**config.mk**
```make
export PLATFORM = asap7
export DESIGN_NAME = bridge_top_flat
export DESIGN_NICKNAME = d
export VERILOG_FILES = /design/src/rtl/bridge_top_if.sv /design/src/rtl/bridge_top.sv /design/src/flat_wrapper.sv
export SDC_FILE = /design/constraint.sdc
export NUM_CORES = 1
export LEC_CHECK = 0
export ABC_AREA = 1
export ABC_CLOCK_PERIOD_IN_PS = 293
export BUFFER_PORTS_ARGS = -buffer_cell BUFx2_ASAP7_75t_R
export CAP_MARGIN = 0
export CORE_ASPECT_RATIO = 1.25
export CORE_MARGIN = 1
export CORE_UTILIZATION = 50
export CORNER = BC
export DETAILED_ROUTE_END_ITERATION = 7
export PLACE_DENSITY = 0.95
export REMOVE_ABC_BUFFERS = 1
export SETUP_SLACK_MARGIN = 20.0
export SYNTH_ARGS = -nofsm -noshare
export SYNTH_HDL_FRONTEND = slang
export SYNTH_SLANG_ARGS = --single-unit
```
**constraint.sdc**
```tcl
# times in ps, capacitances in fF
create_clock -name Hclk -period 293 [get_ports Hclk]
set_input_delay 0 -clock Hclk [delete_from_list [all_inputs] [get_ports Hclk]]
set_output_delay 0 -clock Hclk [all_outputs]
set_load 0.5 [all_outputs]
```
**src/rtl/bridge_top_if.sv**
```systemverilog
// AHB-Lite slave / APB master signal bundle seen by bridge_top.
// slave: the bridge's view; master: the view of the AHB master and APB peripherals around it.
interface bridge_top_if #(
  parameter int unsigned ADDR_WIDTH = 32,
  parameter int unsigned DATA_WIDTH = 32
);
  logic                  Hwrite;
  logic                  Hreadyin;
  logic [1:0]            Htrans;
  logic [2:0]            Hsize;
  logic [2:0]            Hburst;
  logic [DATA_WIDTH-1:0] Hwdata;
  logic [ADDR_WIDTH-1:0] Haddr;
  logic [DATA_WIDTH-1:0] Hrdata;
  logic [1:0]            Hresp;
  logic                  Hreadyout;
  logic [DATA_WIDTH-1:0] Prdata;
  logic [DATA_WIDTH-1:0] Pwdata;
  logic [ADDR_WIDTH-1:0] Paddr;
  logic [2:0]            Pselx;
  logic                  Pwrite;
  logic                  Penable;

  modport slave (
    input  Hwrite, Hreadyin, Htrans, Hsize, Hburst, Hwdata, Haddr, Prdata,
    output Hrdata, Hresp, Hreadyout, Pwdata, Paddr, Pselx, Pwrite, Penable
  );

  modport master (
    output Hwrite, Hreadyin, Htrans, Hsize, Hburst, Hwdata, Haddr, Prdata,
    input  Hrdata, Hresp, Hreadyout, Pwdata, Paddr, Pselx, Pwrite, Penable
  );
endinterface

```
**src/rtl/bridge_top.sv**
```systemverilog
// Single-clock AHB-Lite slave to APB master bridge for three peripherals.
// Optional BRIDGE_COV_EN adds transfer counters (cov_inst) and display_coverage().
module bridge_top #(
  parameter int unsigned ADDR_WIDTH = 32,
  parameter int unsigned DATA_WIDTH = 32
) (
  input logic          Hclk,
  input logic          Hresetn,
  bridge_top_if.slave  bus
);

  typedef enum logic [1:0] {StIdle, StWwait, StSetup, StEnable} state_e;

  state_e                state_q, state_d;
  logic [ADDR_WIDTH-1:0] paddr_q, paddr_d;
  logic [DATA_WIDTH-1:0] pwdata_q, pwdata_d;
  logic                  pwrite_q, pwrite_d;
  logic [2:0]            sel_q, sel_d;

  logic [5:0] addr_hi;
  logic       in_range;
  logic       valid;
  logic [2:0] decode;

  // Bridge window is 0x8000_0000..0x8BFF_FFFF; bits [27:26] pick the peripheral.
  always_comb begin
    addr_hi  = bus.Haddr[ADDR_WIDTH-1 -: 6];
    in_range = (addr_hi[5:2] == 4'h8) && (addr_hi[1:0] != 2'b11);
    valid    = bus.Hreadyin & bus.Htrans[1] & in_range;
    unique case (addr_hi[1:0])
      2'b00:   decode = 3'b001;
      2'b01:   decode = 3'b010;
      2'b10:   decode = 3'b100;
      default: decode = 3'b000;
    endcase
  end

  always_ff @(posedge Hclk or negedge Hresetn) begin
    if (!Hresetn) begin
      state_q  <= StIdle;
      paddr_q  <= '0;
      pwdata_q <= '0;
      pwrite_q <= 1'b0;
      sel_q    <= 3'b000;
    end else begin
      state_q  <= state_d;
      paddr_q  <= paddr_d;
      pwdata_q <= pwdata_d;
      pwrite_q <= pwrite_d;
      sel_q    <= sel_d;
    end
  end

  always_comb begin
    state_d  = state_q;
    paddr_d  = paddr_q;
    pwdata_d = pwdata_q;
    pwrite_d = pwrite_q;
    sel_d    = sel_q;
    unique case (state_q)
      // ENABLE doubles as an address-phase slot so back-to-back beats need no bubble.
      StIdle, StEnable: begin
        if (valid) begin
          paddr_d  = bus.Haddr;
          pwrite_d = bus.Hwrite;
          sel_d    = decode;
          state_d  = bus.Hwrite ? StWwait : StSetup;
        end else begin
          state_d  = StIdle;
        end
      end
      StWwait: begin
        pwdata_d = bus.Hwdata;
        state_d  = StSetup;
      end
      StSetup: state_d = StEnable;
      default: state_d = StIdle;
    endcase
  end

  always_comb begin
    bus.Hreadyout = 1'b1;
    bus.Hresp     = 2'b00;
    bus.Hrdata    = '0;
    bus.Pselx     = 3'b000;
    bus.Penable   = 1'b0;
    bus.Paddr     = paddr_q;
    bus.Pwrite    = pwrite_q;
    bus.Pwdata    = pwdata_q;
    unique case (state_q)
      StIdle:  bus.Hreadyout = 1'b1;
      StWwait: bus.Hreadyout = 1'b0;
      StSetup: begin
        bus.Hreadyout = 1'b0;
        bus.Pselx     = sel_q;
      end
      StEnable: begin
        bus.Pselx   = sel_q;
        bus.Penable = 1'b1;
        if (!pwrite_q) bus.Hrdata = bus.Prdata;
      end
      default: bus.Hreadyout = 1'b1;
    endcase
  end

  // Size and burst type do not affect a 32-bit single-beat conversion.
  logic unused_ok;
  assign unused_ok = ^{bus.Hsize, bus.Hburst, bus.Htrans[0]};

`ifdef BRIDGE_COV_EN
  logic accept;
  assign accept = valid & ((state_q == StIdle) | (state_q == StEnable));

  if (1) begin : cov_inst
    logic [31:0] reads_q, reads_d, writes_q, writes_d, b2b_q, b2b_d;
    logic [31:0] sel_cnt_q [3];
    logic [31:0] sel_cnt_d [3];

    always_comb begin
      reads_d  = reads_q + {31'd0, accept & ~bus.Hwrite};
      writes_d = writes_q + {31'd0, accept & bus.Hwrite};
      b2b_d    = b2b_q + {31'd0, accept & (state_q == StEnable)};
      for (int i = 0; i < 3; i++) sel_cnt_d[i] = sel_cnt_q[i] + {31'd0, accept & decode[i]};
    end

    always_ff @(posedge Hclk or negedge Hresetn) begin
      if (!Hresetn) begin
        reads_q  <= '0;
        writes_q <= '0;
        b2b_q    <= '0;
        for (int i = 0; i < 3; i++) sel_cnt_q[i] <= '0;
      end else begin
        reads_q  <= reads_d;
        writes_q <= writes_d;
        b2b_q    <= b2b_d;
        for (int i = 0; i < 3; i++) sel_cnt_q[i] <= sel_cnt_d[i];
      end
    end
  end

  task automatic display_coverage();
    $display("bridge cov: reads=%0d writes=%0d sel0=%0d sel1=%0d sel2=%0d b2b=%0d",
             cov_inst.reads_q, cov_inst.writes_q, cov_inst.sel_cnt_q[0],
             cov_inst.sel_cnt_q[1], cov_inst.sel_cnt_q[2], cov_inst.b2b_q);
  endtask
`endif

endmodule

```
**src/flat_wrapper.sv**
```systemverilog
// flat-port wrapper written by rule: the top's interface ports become plain ports
module bridge_top_flat 
#(
  parameter int unsigned ADDR_WIDTH = 32,
  parameter int unsigned DATA_WIDTH = 32
)
  (Hclk, Hresetn, bus_Hwrite, bus_Hreadyin, bus_Htrans, bus_Hsize, bus_Hburst, bus_Hwdata, bus_Haddr, bus_Prdata, bus_Hrdata, bus_Hresp, bus_Hreadyout, bus_Pwdata, bus_Paddr, bus_Pselx, bus_Pwrite, bus_Penable);
  bridge_top_if #(.ADDR_WIDTH(ADDR_WIDTH), .DATA_WIDTH(DATA_WIDTH)) bus_i ();
  input logic Hclk;
  input logic Hresetn;
  input wire logic [$bits(bus_i.Hwrite)-1:0] bus_Hwrite;
  input wire logic [$bits(bus_i.Hreadyin)-1:0] bus_Hreadyin;
  input wire logic [$bits(bus_i.Htrans)-1:0] bus_Htrans;
  input wire logic [$bits(bus_i.Hsize)-1:0] bus_Hsize;
  input wire logic [$bits(bus_i.Hburst)-1:0] bus_Hburst;
  input wire logic [$bits(bus_i.Hwdata)-1:0] bus_Hwdata;
  input wire logic [$bits(bus_i.Haddr)-1:0] bus_Haddr;
  input wire logic [$bits(bus_i.Prdata)-1:0] bus_Prdata;
  output wire logic [$bits(bus_i.Hrdata)-1:0] bus_Hrdata;
  output wire logic [$bits(bus_i.Hresp)-1:0] bus_Hresp;
  output wire logic [$bits(bus_i.Hreadyout)-1:0] bus_Hreadyout;
  output wire logic [$bits(bus_i.Pwdata)-1:0] bus_Pwdata;
  output wire logic [$bits(bus_i.Paddr)-1:0] bus_Paddr;
  output wire logic [$bits(bus_i.Pselx)-1:0] bus_Pselx;
  output wire logic [$bits(bus_i.Pwrite)-1:0] bus_Pwrite;
  output wire logic [$bits(bus_i.Penable)-1:0] bus_Penable;
  assign bus_i.Hwrite = bus_Hwrite;
  assign bus_i.Hreadyin = bus_Hreadyin;
  assign bus_i.Htrans = bus_Htrans;
  assign bus_i.Hsize = bus_Hsize;
  assign bus_i.Hburst = bus_Hburst;
  assign bus_i.Hwdata = bus_Hwdata;
  assign bus_i.Haddr = bus_Haddr;
  assign bus_i.Prdata = bus_Prdata;
  assign bus_Hrdata = bus_i.Hrdata;
  assign bus_Hresp = bus_i.Hresp;
  assign bus_Hreadyout = bus_i.Hreadyout;
  assign bus_Pwdata = bus_i.Pwdata;
  assign bus_Paddr = bus_i.Paddr;
  assign bus_Pselx = bus_i.Pselx;
  assign bus_Pwrite = bus_i.Pwrite;
  assign bus_Penable = bus_i.Penable;
  bridge_top #(.ADDR_WIDTH(ADDR_WIDTH), .DATA_WIDTH(DATA_WIDTH)) u_core (.Hclk(Hclk), .Hresetn(Hresetn), .bus(bus_i));
endmodule
```
==> metrics.txt, run 1 <==
Hold WS -7.289 ps; antenna viol nets, final 0; synth unique cells 18; sequential power share a little under a third; Int Pwr 0.001146 W; post-synthesis sequential area ratio 48.34%; CTS clk-pin slew, worst paths 17 ps; H-Tree Level Count 3; Max Fanout on Critical Path 34; # diodes 0; Leak Pwr ~46 nW; num ports about 210; CTS sink cnt 70; Buffers on Ports between 200 and 250; final setup fails 0; Worst R2R Path Depth 5; Clock Tree Root BUFx4; crit end category primary output; Tmin final approximately 260 ps; switching share of total power between 40% and 50%; Chip Height ~14 µm; clock tree buffer depth 2; largest net degree at the start of global routing 71; Hold Crit Class in -> async; RSZ-0062 raised after global routing no; cell area after placement ~73 µm²; period utilisation layout about nine tenths; max cap viols 0; power density over cell area 22170 nW/µm²; Post-Syn Area about 55 µm²; Synth top area share ~48%; final slew viol count 0; area leader, netlist DFFASRHQNx1; Max Clk Rate 3790 MHz; warnings from Yosys 1; Worst Setup SP u_core.state_q[0]; M3 WL approximately 950 µm; relative slew slack about a quarter; DR iter-0 viols approximately 100; Commonest cells post-synth 72 x INVx1, 70 x DFFASRHQNx1, 64 x AND3x1; wl on M2 469 µm; # DRC 0; fin nets roughly 950; WL M4 249 µm; Synth area leaders DFFASRHQNx1 48%, AND3x1 10%, NAND3x1 9.1%; P_sw slightly above 0.0008 W; DR WL/cell about 2 µm; GRT Residual Overflow 0; post-detail-place hpwl about 1000 µm; Design Power roughly 0.0020 W; kind of critical path reg -> out; Gate power share between 50% and 60%; Reg-to-Reg Start u_core.state_q[0]; Layout area overhead 61.81%; CTS tree done; DRT Pass-1 Iters 4; failing checks hold timing; Top FF cell, synth DFFASRHQNx1; Yosys reg bits 70; vias per cell about 6.2; Layout Cell Area excl Fill roughly 89 µm²; first-pass GRT wire length roughly 2600 µm; FF-to-FF End u_core.sel_q[2]; Die Area roughly 160 µm²; r2r setup slk 42 ps; Core ar. between 100 and 150 µm²; clk_skew 2.316 ps; worst slew pin tran between 200 and 250 ps; cell count after synthesis about 390; Final Hold Viols 6; Clk pwr share roughly 15%; worst path required time 293 ps; CTS Buf Count 9; worst-skew pair later-pin latency 47 ps; final core utilization slightly above 80%; Mapped Avg Cell Area 0.1393 µm²; async set-reset flop share out of synthesis 100.0%; GP Congestion roughly 0.58; worst endpoint data arrival time roughly 260 ps; Starting Density between 50% and 60%; CP endpoint bus_Hreadyout; DR vias between 5000 and 6000; Total Wirelength approximately 1800 µm; vias in the first global route between 5000 and 6000; Worst VDD drop roughly 11 mV; layout cell share with drive strength beyond 1 roughly half; status finished with violations; Total GRT Usage a little over an eighth; die width between 10 and 15 µm; Worst setup SP type register; most frequent cell after synthesis INVx1; # rows 43
==> flip-flops by register name, indices dropped and copies added (netlist names) <==
signal             cells
u_core.bus.Paddr      32
u_core.bus.Pwdata     32
u_core.sel_q           3
u_core.state_q         2
u_core.bus.Pwrite      1
==> worst max-delay path: stages, from the launching register on <==
cell and delay, ps:
DFFASRHQNx1 51, XOR2x2 58, INVx3 58, BUFx2 32
==> power groups by stage <==
| stage | Clock, W | Combinational (W) | Sequential [W] |
|---|---|---|---|
| after floorplan | 0 | 0.000590 | 0.000627 |
| after global placement | 0 | 0.000945 | 0.000599 |
| after detailed placement | 0 | 0.000964 | 0.000603 |
| after CTS | 0.000292 | 0.00103 | 0.000594 |
| after global routing | 0.000304 | 0.00112 | 0.000606 |
| final | 0.000295 | 0.00107 | 0.000600 |
==> per-stage QoR <==
stage	hold WS, ps	setup TNS, ps	instances	setup WS (ps)
global route	-1.300	0	929	22.76
finish	-7.289	0	929	29.18
floorplan	-16.90	-1372	434	-45.22
CTS	-25.25	0	897	35.84
detailed placement	9.945	0	730	62.20
global placement	9.587	0	730	66.06
==> metal layers <==
layer  vias to the layer above  share of wire, %  track usage (%)
M5                           0               7.6            6.167
M1                        2057                 -                -
M4                         173                14            5.204
M3                         632                53            27.70
M2                        2913                26            24.45
M6                           0                 0                0
M7                           -                 0                0
==> kinds of logic after synthesis <==
group | after synthesis | share of synthesized area [%]
xor+xnor | 1 | 0.2922
flops | 70 | 48.34
compound gates | 66 | 12.27
simple gates | 152 | 28.34
other cells | 2 | 0.1594
buf+inv | 103 | 10.60
==> layout by cell type (no fill, tap or decap), drive strengths merged <==
cell type  Yosys  layout
BUF           30     406
INV           73      76
DFFASRHQN     70      70
TIEHI          1      70
AND3          64      64
NAND2         40      40
OAI21         33      33
AO21          33      33
NAND3         31      31
NOR2          14      14
AND2           2       2
TIELO          1       2
XOR2           1       1
OR2            1       1
==> worst min path at each step <==
stage	slack, ps	end	cells past startpoint
after CTS	-25	u_core.bus.Pwdata[12]	3
after detailed placement	10	u_core.state_q[1]	2
final	-7	u_core.bus.Pwdata[8]	1
after global placement	10	u_core.state_q[1]	2
after floorplan	-17	u_core.bus.Paddr[0]	0
after global routing	-1	u_core.bus.Pwdata[17]	5
==> layout make-up <==
| cell class | instances | area [µm²] |
|---|---|---|
| clock buffer | 13 | 1.735 |
| inverter | 73 | 3.222 |
| sequential | 70 | 26.54 |
| timing repair buffer | 393 | 28.94 |
| multi-input combinational | 219 | 22.45 |
| clock inverter | 3 | 0.2770 |
| tap | 86 | 2.508 |
| tie | 72 | 3.149 |
| fill | 401 | 19.64 |
==> what timing repair did <==
item                      CTS  global route
hold buffers              151            32
resized for setup           0             0
hold endpoints to repair   66            12
setup buffers               0             0
No activity file was read; power rests on OpenSTA's default activity.
==> run 2, diff against run 1 <==
--- a/config.mk
+++ b/config.mk
@@ -7,12 +7,13 @@
 export LEC_CHECK = 0
 export ABC_AREA = 1
 export ABC_CLOCK_PERIOD_IN_PS = 293
-export BUFFER_PORTS_ARGS = -buffer_cell BUFx2_ASAP7_75t_R
+export BUFFER_PORTS_ARGS = -buffer_cell BUFx3_ASAP7_75t_R
 export CAP_MARGIN = 0
 export CORE_ASPECT_RATIO = 1.25
 export CORE_MARGIN = 1
 export CORE_UTILIZATION = 50
 export CORNER = BC
+export CTS_BUF_LIST = BUFx4_ASAP7_75t_R BUFx8_ASAP7_75t_R
 export DETAILED_ROUTE_END_ITERATION = 7
 export PLACE_DENSITY = 0.95
 export REMOVE_ABC_BUFFERS = 1
==> run 2 against run 1 <==
Net effect:
- the flow still finishes with violations (hold timing)
- critical path depth unchanged
- power rose by 0.25%
- sequential share of layout area decreased by 0.74 points
- critical path type unchanged
- largest power group unchanged
==> metrics.txt, run 2 (synthesis gave the netlist of run 1 again) <==
CTS clk-pin slew, worst paths 18 ps (about the same); period utilisation layout 88.13% (-1.9 points); Die Area 155.9 µm² (unchanged); vias per cell 6.105 (-1.8%); final core utilization 83.96% (+2.1 points); die width 11.37 µm (unchanged); failing checks hold timing; DR iter-0 viols 100 (-0.99%); Hold Crit Class in -> async; worst-skew pair later-pin latency 46 ps (about the same); layout cell share with drive strength beyond 1 49.05% (-0.060 points); Post-Layout Cell Count 928 (-0.11%); commonest non-fill, non-tap cell in the layout BUFx3; antenna viol nets, final 0 (unchanged); Slowest cell on crit path INVx3; Buffers on Ports 202 (unchanged); Layout area overhead 65.90%; Total GRT Usage 12.95% (-0.067 points); FF/Latch Area 26.54 µm² (unchanged); Final Hold Viols 1 (-5); Worst VDD drop 9.949 mV (-7.3%); final setup fails 0 (unchanged); worst path required time 293 ps (about the same); pre-CTS WS 65.64 ps (+3.443 ps); first-pass GRT wire length 2576 µm (+0.35%); kind of critical path reg -> out; RSZ-0062 raised after global routing no; fill cell count 383 (-4.5%); multi-input logic area 22.45 µm² (unchanged); CTS tree done; GP Congestion 0.5769 (-0.24%); DR WL/cell 1.905 µm (-2.1%); DRT Pass-1 Iters 4 (unchanged); largest net degree at the start of global routing 71 (unchanged); clock tree buffer depth 2 (unchanged); Starting Density 50.61% (unchanged); status finished with violations; Worst setup SP type register; post-detail-place hpwl 1016 µm (-0.91%); vias in the first global route 5340 (+1.7%); total setup buffers inserted after CTS 0 (unchanged); Clock Tree Root BUFx4; max cap viols 0 (unchanged); DR vias 5665 (-1.9%); relative slew slack 52.00% (+27 points); Worst path top cell family by delay buffers and inverters; Design Power 0.001974 W (+0.25%); Leak Pwr 50.43 nW (+8.5%); num ports 212 (unchanged); Clk pwr share 11.1% (-3.9 points); fin nets 946 (unchanged); final slew viol count 0 (unchanged); worst endpoint data arrival time 258 ps (-6 ps); Gate power share 58.1% (+3.5 points); Worst Path Buf+Inv 2 (unchanged); # rows 43 (unchanged); Total Wirelength 1768 µm (-2.2%); CTS sink cnt 70 (unchanged); P_sw 0.0008242 W (+0.15%); # diodes 0 (unchanged); switching share of total power 41.75% (-0.042 points); clk_skew 2.212 ps (-0.1031 ps); worst slew pin tran 153.6 ps (-87.94 ps); H-Tree Level Count 3 (unchanged); CP cell instances XOR2x2 -> INVx3 -> BUFx3; sequential power share 30.8% (+0.3 points); Max Clk Rate 3873 MHz (+2.2%); # DRC 0 (unchanged); crit end category primary output; Tmin final 258.2 ps (-5.600 ps); CTS Buf Count 9 (unchanged); Max stage delay on crit path 58 ps (about the same); power density over cell area 21680 nW/µm² (-2.2%); Max Fanout on Critical Path 34 (unchanged); Core ar. 108.5 µm² (unchanged); GRT Residual Overflow 0 (unchanged); PnR worst setup slack 34.78 ps (+5.600 ps); most frequent cells in the layout 207 x BUFx3, 184 x BUFx2, 72 x INVx1, 70 x DFFASRHQNx1, 70 x TIEHIx1; Hold WS -0.1898 ps (+7.099 ps); Int Pwr 0.001150 W (+0.32%); Post-Place Cells 729 (-0.14%); Chip Height 13.71 µm (unchanged)
[run 2: worst paths after layout]
| kind | from | endpoint | slack (ps) | depth (start not counted) |
|---|---|---|---|---|
| max in group asynchronous | Hresetn | u_core.bus.Pwdata[16] | 235 | 4 |
| hold / removal | Hresetn | u_core.bus.Pwrite | -0.2 | 3 |
| setup reg to reg | u_core.state_q[0] | u_core.bus.Paddr[15] | 46 | 5 |
| min in group Hclk | bus_Hwdata[20] | u_core.bus.Pwdata[20] | 0.5 | 5 |
| hold reg to reg | u_core.bus.Paddr[29] | u_core.bus.Paddr[29] | 41 | 1 |
| setup / recovery | u_core.state_q[0] | bus_Hreadyout | 35 | 3 |
[run 2: tightest hold or removal path, stage by stage]
cell and delay [ps]:
BUFx2 10, BUFx2 12, BUFx3 43
[run 2: per-layer routing]
metal	vias to the layer above	track usage (%)	wire [µm]
M6	0	0	0
M5	0	6.763	131
M2	2908	25.22	496
M3	548	27.57	929
M7	-	0	0
M1	2056	-	-
M4	153	3.585	211
[run 2: repair_timing]
item / 4_1_cts / 5_1_grt
hold buffers: 151 / 33
hold endpoints to repair: 136 / 81
resized for setup: 0 / 0
[run 2: cell type report]
cell class	count	area share, %
Inverter	73	3.538
Tap cell	86	2.754
Sequential cell	70	29.14
Multi-Input combinational cell	219	24.66
Clock buffer	9	1.009
Timing Repair Buffer	393	34.93
Tie cell	72	3.458
Clock inverter	6	0.5123
[run 2: power groups by stage]
stage                     Sequential, W  Clock (W)  Combinational (W)
after floorplan                0.000627          0           0.000590
after detailed placement       0.000610          0            0.00104
final                          0.000607   0.000220            0.00115
after CTS                      0.000601   0.000220            0.00110
after global placement         0.000607          0            0.00102
after global routing           0.000614   0.000230            0.00119
[run 2: per-stage QoR]
stage	hold WS [ps]	TNS, ps	cell area, µm²
6_report	-0.1898	0	91.07
3_3_place_gp	7.752	0	76.27
5_1_grt	-2.263	0	91.07
4_1_cts	-26.25	0	88.66
2_1_floorplan	-16.90	-1372	55.36
3_5_place_dp	8.147	0	76.27
==> run 3, diff against run 2 <==
--- a/config.mk
+++ b/config.mk
@@ -13,9 +13,10 @@
 export CORE_MARGIN = 1
 export CORE_UTILIZATION = 50
 export CORNER = BC
-export CTS_BUF_LIST = BUFx4_ASAP7_75t_R BUFx8_ASAP7_75t_R
+export CTS_BUF_LIST = BUFx16f_ASAP7_75t_R
 export DETAILED_ROUTE_END_ITERATION = 7
 export PLACE_DENSITY = 0.95
+export RECOVER_POWER = 25
 export REMOVE_ABC_BUFFERS = 1
 export SETUP_SLACK_MARGIN = 20.0
 export SYNTH_ARGS = -nofsm -noshare
==> run 3 against run 2 <==
Net effect:
- the flow now finishes without violations
- clock skew is 0.31 ps higher
- global-route usage is 0.18 points lower
- first-iteration DRC count is 32% higher
- sequential share of layout area is 0.53 points higher
- sequential cell count stayed put
- final cell count is 5.3% lower
- worst setup slack better by 11 ps
- worst hold slack better by 2.9 ps
- die area stayed put
- cell area is 1.8% lower
- critical path depth stayed put
- core utilization is 1.5 points lower
==> metrics.txt, run 3 (synthesis gave the netlist of run 1 again) <==
status finished, final reports clean; clock tree buffer depth 2 (unchanged); total setup buffers inserted after CTS 0 (unchanged); Worst VDD drop 12.50 mV (+26%); crit end category primary output; antenna viol nets, final 0 (unchanged); Final Hold Viols 0 (-1); CTS resizes 0 (unchanged); Hold Crit Start bus_Haddr[25]; Hold WS 2.677 ps (+2.867 ps); worst-skew pair later-pin latency 36 ps (-10 ps); final setup fails 0 (unchanged); post-detail-place hpwl 1016 µm (unchanged); layout cell share with drive strength beyond 1 45.90% (-3.1 points); Worst Setup SP u_core.state_q[0]; DR vias 5336 (-5.8%); Worst Path Buf+Inv 2 (unchanged); final slew viol count 0 (unchanged); Die Area 155.9 µm² (unchanged); M3 WL 871 µm (-6.2%); CTS sink cnt 70 (unchanged); most frequent cells in the layout 206 x BUFx3, 136 x BUFx2, 72 x INVx1, 70 x DFFASRHQNx1, 70 x TIEHIx1; first-pass GRT wire length 2558 µm (-0.70%); power density over cell area 24220 nW/µm² (+12%); num ports 212 (unchanged); # DRC 0 (unchanged); relative slew slack 21.53% (-30 points); Buffers on Ports 202 (unchanged); r2r setup slk 50 ps (+4 ps); hold path cells 5; wl on M2 461 µm (-7.1%); Clock Tree Root BUFx16f; worst slew pin tran 251.1 ps (+97.50 ps); Max Clk Rate 4051 MHz (+4.6%); die width 11.37 µm (unchanged); CTS Hold Bufs 134 (-11%); Chip Height 13.71 µm (unchanged); Leak Pwr 49.05 nW (-2.7%); worst path required time 293 ps (about the same); multi-input logic area 22.45 µm² (unchanged); CP cell instances XOR2x2 -> INVx3 -> BUFx3; CTS clk-pin slew, worst paths 9 ps (-9 ps); Starting Density 50.61% (unchanged); # rows 43 (unchanged); fin nets 897 (-5.2%); Slowest cell on crit path INVx3; Total GRT Usage 12.77% (-0.18 points); GRT Residual Overflow 0 (unchanged); CTS Buf Count 9 (unchanged); Reg-to-Reg Start u_core.state_q[0]; clk_skew 2.521 ps (+0.3081 ps); Core ar. 108.5 µm² (unchanged); CTS tree done; Worst setup SP type register; commonest non-fill, non-tap cell in the layout BUFx3; vias per cell 6.071 (-0.56%); FF/Latch Area 26.54 µm² (unchanged); RSZ-0062 raised after global routing no; max cap viols 0 (unchanged); Hold Crit Class in -> reg; Max Fanout on Critical Path 34 (unchanged); Design Power 0.002167 W (+9.8%); worst endpoint data arrival time 247 ps (-11 ps); H-Tree Level Count 3 (unchanged); # diodes 0 (unchanged); Tmin final 246.8 ps (-11.37 ps); kind of critical path reg -> out; DR iter-0 viols 132 (+32%); period utilisation layout 84.25% (-3.9 points); vias in the first global route 5281 (-1.1%); Worst path top cell family by delay buffers and inverters; GP Congestion 0.5769 (unchanged); FF-to-FF End u_core.bus.Paddr[11]; Worst R2R Path Depth 5 (unchanged); WHS Endpoint u_core.bus.Paddr[25]; Total Wirelength 1658 µm (-6.2%); Max stage delay on crit path 60 ps (+2 ps); DR WL/cell 1.886 µm (-0.99%); Layout area overhead 62.95%; fill cell count 413 (+7.8%); DRT Pass-1 Iters 4 (unchanged); largest net degree at the start of global routing 71 (unchanged); WL M4 195 µm (-7.6%)
## run 3: changes by cell type in the layout (fill, tap and decap cells not counted)
| cell | previous run | this run |
|---|---|---|
| BUFx4 | 9 | 0 |
| BUFx2 | 184 | 136 |
| BUFx16f | 0 | 9 |
| BUFx3 | 207 | 206 |
## run 3: worst max-delay path by stage
stage,end,slack [ps],depth (start not counted)
detailed placement,u_core.bus.Pwrite,66,4
global route,bus_Hreadyout,40,3
CTS,bus_Hreadyout,49,3
global placement,u_core.state_q[0],67,4
finish,bus_Hreadyout,46,3
floorplan,u_core.bus.Paddr[27],-45,4
## run 3: per-layer routing
metal	vias to the layer above	share of wire, %	GRT usage (%)
M1	1958	-	-
M2	2718	28	24.95
M3	506	53	27.30
M4	154	12	3.346
M5	0	7.8	6.634
M6	0	0	0
M7	-	0	0
## run 3: power by group
group          total [W]  leakage [nW]  internal (W)  switching (W)
sequential      0.000609          7.72      0.000539      0.0000704
clock           0.000456          3.26      0.000289       0.000167
combinational    0.00110          38.1      0.000504       0.000598
total            0.00217          49.0       0.00133       0.000835
## run 3: cell type report
| type | count | area share [%] |
|---|---|---|
| sequential | 70 | 29.67 |
| clock inverter | 6 | 0.5216 |
| clock buffer | 9 | 3.227 |
| tie | 72 | 3.521 |
| timing repair buffer | 344 | 31.56 |
| tap | 86 | 2.804 |
| inverter | 73 | 3.602 |
| multi-input combinational | 219 | 25.10 |
## run 3: tightest hold or removal path: stages
cell     delay, ps
BUFx2           11
BUFx3           11
BUFx2           13
NAND3x1          9
NAND2x1          6
## run 3: metrics by stage
step                TNS, ps  area [µm²]  worst slack, ps  std cells  util (%)
finish                    0       89.45            46.15        879     82.47
global route              0       89.45            39.65        879     82.47
CTS                       0       89.39            48.55        878     82.42
detailed placement        0       76.27            65.64        729     70.32
global placement          0       76.27            66.87        729     70.32
floorplan             -1372       55.36           -45.22        434         -
